`config.mk`:
```
export PLATFORM = asap7
export DESIGN_NAME = rho_rotate
export DESIGN_NICKNAME = d
export VERILOG_FILES = /design/src/rtl/rho_rotate_pkg.sv /design/src/rtl/rho_rotate_controller.sv /design/src/rtl/rho_rotate_datapath.sv /design/src/rtl/slice_counter.sv /design/src/rtl/rho_rotate.sv
export SDC_FILE = /design/constraint.sdc
export NUM_CORES = 2
export LEC_CHECK = 0
export ABC_CLOCK_PERIOD_IN_PS = 690
export BUFFER_PORTS_ARGS = -buffer_cell BUFx2_ASAP7_75t_R
export CELL_PAD_IN_SITES_DETAIL_PLACEMENT = 1
export CELL_PAD_IN_SITES_GLOBAL_PLACEMENT = 2
export CORE_MARGIN = 1.2
export CORE_UTILIZATION = 43
export CORNER = WC
export DETAILED_ROUTE_END_ITERATION = 8
export GPL_TIMING_DRIVEN = 0
export PLACE_DENSITY_LB_ADDON = 0.1
export SKIP_LAST_GASP = 1
export SLEW_MARGIN = 20
export SYNTH_ARGS = -nofsm -noshare
export SYNTH_HDL_FRONTEND = slang
export SYNTH_SLANG_ARGS = --single-unit
```
`constraint.sdc`:
```
# times in ps, capacitances in fF
create_clock -name clk -period 690 [get_ports clk]
set_input_delay 138 -clock clk [delete_from_list [all_inputs] [get_ports clk]]
set_output_delay 138 -clock clk [all_outputs]
set_load 1 [all_outputs]
```
`src/rtl/rho_rotate_pkg.sv`:
```
// rho_rotate_pkg
//   Shared definitions for the Keccak rho stage:
//   - COUNT       : lane length, equal to the number of slices per state
//   - RHO_OFFSETS : rho rotation offset per lane, indexed by i = x + 5*y
//   - lane_index  : maps lane coordinates (x,y) to the flat lane index
//   - ST_IDLE/ST_LOAD/ST_OUT : controller state encoding
package rho_rotate_pkg;

  localparam int COUNT = 64;
  localparam int LANES = 25;

  localparam int unsigned RHO_OFFSETS [LANES] = '{
    0,  1,  62, 28, 27,
    36, 44, 6,  55, 20,
    3,  10, 43, 25, 39,
    41, 45, 15, 21, 8,
    18, 2,  61, 56, 14
  };

  localparam logic [1:0] ST_IDLE = 2'd0;
  localparam logic [1:0] ST_LOAD = 2'd1;
  localparam logic [1:0] ST_OUT  = 2'd2;

  function automatic int lane_index(input int x, input int y);
    return x + 5 * y;
  endfunction

endpackage

```
`src/rtl/rho_rotate_controller.sv`:
```
// rho_rotate_controller
//   IDLE/LOAD/OUT sequencer for one state per run.
//   Ports:
//     clk, rst  : clock and synchronous active-high reset
//     start     : begin a run, only honoured in IDLE
//     co        : slice counter at its last slice
//     ready     : high in IDLE
//     put_input : high in LOAD
//     out_ready : high in OUT
//     cnt_en    : advance the slice counter
//     cnt_clr   : clear the slice counter
module rho_rotate_controller
  import rho_rotate_pkg::*;
(
  input  logic clk,
  input  logic rst,
  input  logic start,
  input  logic co,
  output logic ready,
  output logic put_input,
  output logic out_ready,
  output logic cnt_en,
  output logic cnt_clr
);

  logic [1:0] state;
  logic [1:0] next_state;

  always_ff @(posedge clk) begin
    if (rst) begin
      state <= ST_IDLE;
    end else begin
      state <= next_state;
    end
  end

  always_comb begin
    next_state = state;
    case (state)
      ST_IDLE: if (start) next_state = ST_LOAD;
      ST_LOAD: if (co)    next_state = ST_OUT;
      ST_OUT:  if (co)    next_state = ST_IDLE;
      default:            next_state = ST_IDLE;
    endcase
  end

  // The counter idles at zero and is cleared on the last slice of each
  // phase, so every state is entered with the count at zero.
  assign cnt_en  = (state == ST_LOAD) || (state == ST_OUT);
  assign cnt_clr = (state == ST_IDLE) || co;

  assign ready     = (state == ST_IDLE);
  assign put_input = (state == ST_LOAD);
  assign out_ready = (state == ST_OUT);

endmodule

```
`src/rtl/rho_rotate_datapath.sv`:
```
// rho_rotate_datapath
//   25 lane registers of 64 bits, rho rotation wiring and output mux.
//   Ports:
//     clk, rst  : clock and synchronous active-high reset (clears lanes)
//     load      : write slice_in into bit z_cnt of every lane
//     out_en    : drive the rotated slice, otherwise zero
//     z_cnt     : current slice index
//     slice_in  : incoming slice, bit i belongs to lane i
//     slice_out : rotated slice z_cnt
module rho_rotate_datapath
  import rho_rotate_pkg::*;
(
  input  logic        clk,
  input  logic        rst,
  input  logic        load,
  input  logic        out_en,
  input  logic [5:0]  z_cnt,
  input  logic [24:0] slice_in,
  output logic [24:0] slice_out
);

  logic [COUNT-1:0] lane [LANES];
  logic [24:0]      rotated;

  always_ff @(posedge clk) begin
    if (rst) begin
      for (int i = 0; i < LANES; i++) begin
        lane[i] <= '0;
      end
    end else if (load) begin
      for (int i = 0; i < LANES; i++) begin
        lane[i][z_cnt] <= slice_in[i];
      end
    end
  end

  // Rotating left by r means output bit z comes from stored bit z - r;
  // 6-bit subtraction supplies the mod-64 wrap for free.
  for (genvar gy = 0; gy < 5; gy++) begin : g_row
    for (genvar gx = 0; gx < 5; gx++) begin : g_col
      localparam int         Idx = lane_index(gx, gy);
      localparam logic [5:0] Rot = 6'(RHO_OFFSETS[Idx]);
      logic [5:0] src;
      assign src          = z_cnt - Rot;
      assign rotated[Idx] = lane[Idx][src];
    end
  end

  assign slice_out = out_en ? rotated : 25'h0;

endmodule

```
`src/rtl/slice_counter.sv`:
```
// slice_counter
//   6-bit slice index counter that wraps 63 -> 0.
//   Ports:
//     clk, rst : clock and synchronous active-high reset
//     en       : advance the count by one
//     clr      : return the count to zero (wins over en)
//     cnt      : current slice index
//     co       : high while cnt is at the last slice
module slice_counter
  import rho_rotate_pkg::*;
(
  input  logic       clk,
  input  logic       rst,
  input  logic       en,
  input  logic       clr,
  output logic [5:0] cnt,
  output logic       co
);

  always_ff @(posedge clk) begin
    if (rst || clr) begin
      cnt <= 6'd0;
    end else if (en) begin
      cnt <= cnt + 6'd1;
    end
  end

  assign co = (cnt == 6'(COUNT - 1));

endmodule

```
`src/rtl/rho_rotate.sv`:
```
// rho_rotate
//   Keccak rho stage: loads 64 slices of 25 bits, rotates every lane by its
//   rho offset and streams the 64 rotated slices out in z order.
//   Ports:
//     clk, rst  : clock and synchronous active-high reset
//     start     : begin a run (sampled in IDLE only)
//     matrixIn  : input slice z during the z-th putInput cycle
//     ready     : high while idle
//     putInput  : high while slices are being accepted
//     outReady  : high while matrixOut carries a valid rotated slice
//     matrixOut : rotated slice z during the z-th outReady cycle, else 0
module rho_rotate
  import rho_rotate_pkg::*;
(
  input  logic        clk,
  input  logic        rst,
  input  logic        start,
  input  logic [24:0] matrixIn,
  output logic        ready,
  output logic        putInput,
  output logic        outReady,
  output logic [24:0] matrixOut
);

  logic [5:0] z_cnt;
  logic       co;
  logic       cnt_en;
  logic       cnt_clr;

  rho_rotate_controller u_ctrl (
    .clk       (clk),
    .rst       (rst),
    .start     (start),
    .co        (co),
    .ready     (ready),
    .put_input (putInput),
    .out_ready (outReady),
    .cnt_en    (cnt_en),
    .cnt_clr   (cnt_clr)
  );

  slice_counter u_cnt (
    .clk (clk),
    .rst (rst),
    .en  (cnt_en),
    .clr (cnt_clr),
    .cnt (z_cnt),
    .co  (co)
  );

  rho_rotate_datapath u_dp (
    .clk       (clk),
    .rst       (rst),
    .load      (putInput),
    .out_en    (outReady),
    .z_cnt     (z_cnt),
    .slice_in  (matrixIn),
    .slice_out (matrixOut)
  );

endmodule
```
* Yosys cells after proc, flatten, opt, wreduce, memory -nomap -nowiden
Memories as Yosys holds them, arrays and structs flattened.
Cells that the tools add are included.
** Cells by class
- Bitwise gates (word level) :: 1600
- Add/subtract/negate cells :: 25
- Multiplexer cells :: 1662
- Reduce and logical (&&, ||, !) cells :: 6
- Equal/unequal tests :: 6
- $lt $le $gt $ge :: 26
** Operators by type and width (number)
- 1-bit two-way mux :: 1630
- 1-bit bitwise OR :: 1600
- 6-bit by 7-bit < comparator with 1-bit output (second input constant) :: 25
- 1-bit binary-select mux with 6-bit select :: 25
- 64-bit two-way mux :: 1
- 6-bit subtractor (second input constant) :: 10
- 6-bit by 5-bit subtractor with 6-bit output (second input constant) :: 6
- 25-bit two-way mux :: 1
- 6-bit by 4-bit subtractor with 6-bit output (second input constant) :: 4
- 6-bit by 2-bit subtractor with 6-bit output (second input constant) :: 2
- 6-bit by 1-bit adder with 6-bit output (second input constant) :: 1
- 1-bit demux with 6-bit select :: 1
- 6-bit == test (second input constant) :: 1
- 6-bit by 1-bit >= comparator with 1-bit output (second input constant) :: 1
- 2-bit two-way mux :: 3
- 2-bit one-hot mux with 3 select lines :: 1
- 6-bit by 1-bit subtractor with 6-bit output (second input constant) :: 1
- 6-bit by 3-bit subtractor with 6-bit output (second input constant) :: 1
- 2-bit != test (second input constant) :: 2
- 1-bit logical OR :: 3
- 3-bit AND reduction :: 1
- 2-bit by 1-bit == test with 1-bit output (second input constant) :: 1
- 2-bit == test (second input constant) :: 1
- 2-bit zero test :: 1
- other kinds (2) :: 2
** Word-level totals
- Register bits after elaboration :: 8
- RAM bits :: 1600
- Memories kept :: 1
- Word-level logic and storage cells :: 3328
- Output and inout port bits :: 28
** Memories
- u_dp.lane :: words 25, bits a word 64, rd ports 25, clocked after Yosys merged registers in 0, wr ports 25, RTL line rho_rotate_datapath.sv:22 : logic [COUNT-1:0] lane [LANES];

* Longest topological paths before layout
- Word-level depth :: 6
- Gate-level depth with buffers :: 11
- Depth with buffers taken out :: 7

* By module
Synthesis repeated with hierarchy kept, for this count alone.
** Second synthesis, totals
- Cells, all modules :: 9559
- Area total of the unflattened synthesis :: 1218.961 um2
** By module, submodules not included
- rho_rotate_datapath :: area each 1212.619 um2, sequential area each 466.560 um2, instances 1, cells each 9508
- slice_counter :: area each 4.418 um2, sequential area each 1.750 um2, instances 1, cells each 35
- rho_rotate_controller :: area each 1.925 um2, sequential area each 0.583 um2, instances 1, cells each 16

* Least setup slack after synthesis
Ideal clock, no wire load.
- Kind :: register to output
- Start :: reg u_cnt.cnt[1]
- End :: out matrixOut[13]
- Required time :: 552.0 ps
- Buffers on the path :: 3
- Arrival time :: 523.7 ps
- Slack :: 28.3 ps
- Stages on the path, launching flop included :: 10
- Cells stage by stage :: DFFHQNx1 > BUFx12f > BUFx6f > BUFx2 > OA211x2 > OR3x1 > OA211x2 > OR3x1 > OA211x2 > OA21x2
** Between the ends
- Word-level cells in the longest chain between the ends :: 4
** Ends and longest elaborated chain
- from (decl) :: RTL line slice_counter.sv:16 : output logic [5:0] cnt,
- from (signal assigned) :: RTL line slice_counter.sv:24 : cnt <= cnt + 6'd1;
- 6-bit by 5-bit subtractor with 6-bit output :: RTL line rho_rotate_datapath.sv:44 : assign src = z_cnt - Rot;
- 1-bit binary-select mux with 6-bit select :: RTL line rho_rotate_datapath.sv:45 : assign rotated[Idx] = lane[Idx][src];
- 1-bit two-way mux (implied by the code) :: RTL line rho_rotate_datapath.sv:45
- 25-bit two-way mux :: RTL line rho_rotate_datapath.sv:49 : assign slice_out = out_en ? rotated : 25'h0;
- to (decl) :: RTL line rho_rotate.sv:22 : output logic [24:0] matrixOut
No other way between the ends. The select of a mux whose other input is x is not followed.

* Final worst setup path
- Start :: reg u_cnt.cnt[5]
- End :: out matrixOut[9]
The elaborated chain is that of the path after synthesis.

==> results.ini <==
[status]
status=finished, violations left
violations=negative setup slack

[worst_setup_path]
start_kind=flip-flop
crit_type=reg2out
r2r-start=u_ctrl.state[1]
worstPathRequired_ps=552
cp_top_family=buffers and inverters
r2r_cells=9
critPathSlowestCell=BUFx3
cp_data_arrival_time_ps=914
crit_path_end_kind=primary output
crit_fanout=10
reg2reg_slack_ps=-58
r2r-end=u_dp.lane[0][889]
path_cells=BUFx2, BUFx2, BUFx2, BUFx3, BUFx2, OA211x2, OA21x2, BUFx2
critPathBufInv=6
crit_top_cell=BUFx2
critPathMaxStageDelay_ps=104

[sta]
rsz0062_at_grt=yes
finalHoldViolations=0
layout_setup_ws_ps=-361.9
slew_violations=0
fin_crit_sh_pct=152.4
min_period_ps=1052
max_freq_mhz=950.7
setup_viol=901
skew_ps=19.77
worst_slew_pin_slew_ps=245.4
slew_headroom_pct=23.30

[logic_synthesis]
yosysWarnings=2
synth_compound_area_share_pct=36.69
synth_xor_xnor_area_share_pct=0.7256
synth_most_common_cell=DFFHQNx1
ys.flop_type=DFFHQNx1
synth_top_area_share_pct=38.57
synth_cell_type_count=37
synth_comb_area_leader=compound AO/OA/AOI/OAI gates
synth_top_cell_by_area=DFFHQNx1
synthTopCellsByCount=1608 x DFFHQNx1, 1449 x BUFx2, 1288 x OA21x2
avgSynthCellArea_um2=0.1269
yosys.area_share.adder_pct=0
async_reset_ff_share_pct=0
synth_area_leaders=DFFHQNx1 39%, OA21x2 11%, OA211x2 10%
postSynthCellCount=9576
syn-cell-area_um2=1216
synth_nets=9604
ys_seq_area_share_pct=38.57
synth-seq-cells=1608
synth-simple-area-share_pct=11.59

[clocking]
cts.sinks=1608
holdBufCountCts=0
cts_root_buffer=BUFx16f
insertion_delay_ps=179
numCtsBuffers=102
clock_path_buffers=4
cts_tree=built
htreeDepth=3
clk_pin_slew_ps=23

[floorplanning]
die_x_um=55.57
fp.dieArea_um2=3088
core_area_um2=2809
num_io_pins=56
die_y_um=55.57
rows=196
initial_core_util_pct=43.27

[place]
dp_hpwl_um=58410
io_buffer_count=29
placed_cell_area_um2=1235
place_congestion=0.8332
place_ws_ps=-327.9

[pwr]
ir_worst_vdd_uv=3022
p_clk_share_pct=48.3
switching_power_mw=1.115
p_per_area_nw_per_um2=3547
comb_power_share_pct=5.7
power_leakage_nw=22880
p_int_mw=3.618
swShare_pct=23.45
power_frac_seq_pct=46.0

[route]
vias_per_cell=11.68
dr.pass1.iters=6
drt_iter0_markers=3701
wl_per_cell_um=7.867
ant_nets=0
routed_wl_um=83110
route.detailed.drc=0
vias=123400

[global_route]
overflow=0
grt_pass1_vias=91260
grt_pass1_wl_um=98380
grt_start_max_net_pins=24
grt.total_usage_pct=30.41

[cells_and_area]
num-nets-final=9922
drive_above_1_share_pct=47.02
syn_to_final_growth_pct=10.30
fillers=17880
final_cell_area_um2=1341
antennaDiodeCount=0

[hold_path]
hp-class=in2reg
whs_path_depth=3
min_from=start
hold_end=u_ctrl.state[0]

[flow_run]
drv_cap=0

-- routing by layer --
metal  vias to the layer above  routed length, µm  part of all wire, %  GRT usage (%)
M1                       33820                  -                    -              -
M2                       67700              21310                   26          53.51
M3                       16930              33170                   40          52.38
M4                        4207              18390                   22          27.08
M5                         707               8899                   11          19.27
M6                          50               1197                  1.4         0.7091
M7                           -                144                 0.17              0
-- sequential cells by signal (all words and copies together), names as in the netlist --
signal,count
u_cnt.cnt,6
u_ctrl.state,2
u_dp.lane,1600
-- kinds of logic (layout without fill, tap and decap cells) --
group / Yosys count / count (layout)
AOI/OAI and AO/OA: 4024 / 4024
buffers and inverters: 2295 / 2693
DFF: 1608 / 1608
and+or+nand+nor: 1594 / 1594
xor gates and xnor gates: 55 / 55
-- power by group through the flow --
| stage | combinational (mW) | clock, mW | sequential [mW] |
|---|---|---|---|
| global placement | 0.239 | 0 | 2.26 |
| detailed placement | 0.239 | 0 | 2.26 |
| finish | 0.272 | 2.30 | 2.19 |
| CTS | 0.247 | 2.24 | 2.19 |
| global route | 0.256 | 2.31 | 2.19 |
| floorplan | 0.133 | 0 | 2.26 |
-- worst reg2reg max path, delay by kind of cell (launching register included) --
kind	cells	stage delay, ps
and+or+nand+nor	3	215
AOI/OAI and AO/OA	1	48
buffers and inverters	5	351
DFF	1	126
-- worst max path at each step --
| stage | from | endpoint | slack [ps] | depth (start not counted) |
|---|---|---|---|---|
| 2_1_floorplan | u_cnt.cnt[1] | matrixOut[13] | 28 | 9 |
| 3_3_place_gp | u_cnt.cnt[1] | matrixOut[9] | -330 | 11 |
| 3_5_place_dp | u_cnt.cnt[1] | matrixOut[9] | -328 | 11 |
| 4_1_cts | u_cnt.cnt[1] | matrixOut[5] | -307 | 12 |
| 5_1_grt | u_cnt.cnt[1] | matrixOut[15] | -324 | 12 |
| 6_report | u_cnt.cnt[5] | matrixOut[9] | -362 | 8 |
-- through the flow --
step	total power [mW]	std cells	TNS, ps	hold slack [ps]	utilization [%]
floorplan	2.394	9576	0	95.20	-
CTS	4.678	10490	-7730	4.838	47.29
finish	4.756	10560	-24292	21.11	47.73
global placement	2.500	10200	-95908	97.63	43.96
detailed placement	2.501	10200	-98767	98.40	43.97
global route	4.753	10560	-10304	16.35	47.73
-- layout make-up --
class	instances	area [µm²]	share of cell area, %
plain buffers	1593	145.7	10.86
clock buffers	154	53.81	4.014
clock inverters	30	3.674	0.2740
inverters	690	30.27	2.257
multi-input cells	5673	598.0	44.60
flip-flops and latches	1608	468.9	34.97
well taps	590	17.20	1.283
repair buffers	226	23.30	1.738
-- layout by cell type, fill, tap and decap left out, types with 98 or more instances in the layout --
| master | netlist | routed |
|---|---|---|
| BUFx24 | 0 | 104 |
| AO32x1 | 438 | 436 |
| OAI21x1 | 778 | 778 |
| AO21x1 | 307 | 300 |
| NAND2x1 | 957 | 938 |
| OR3x1 | 286 | 281 |
| OA21x2 | 1288 | 1288 |
| BUFx6f | 12 | 121 |
| OA211x2 | 1090 | 1090 |
| INVx1 | 686 | 684 |
| BUFx12f | 4 | 98 |
| BUFx2 | 1449 | 1307 |
| DFFHQNx1 | 1608 | 1607 |
| BUFx3 | 135 | 199 |
-- what timing repair did --
item,4_1_cts,5_1_grt
gates resized for setup,1074,196
setup buffers,111,73
pin swaps,61,66
gates cloned,8,7
endpoints found under the setup margin,666,654
No activity file was read; power rests on OpenSTA's default activity.
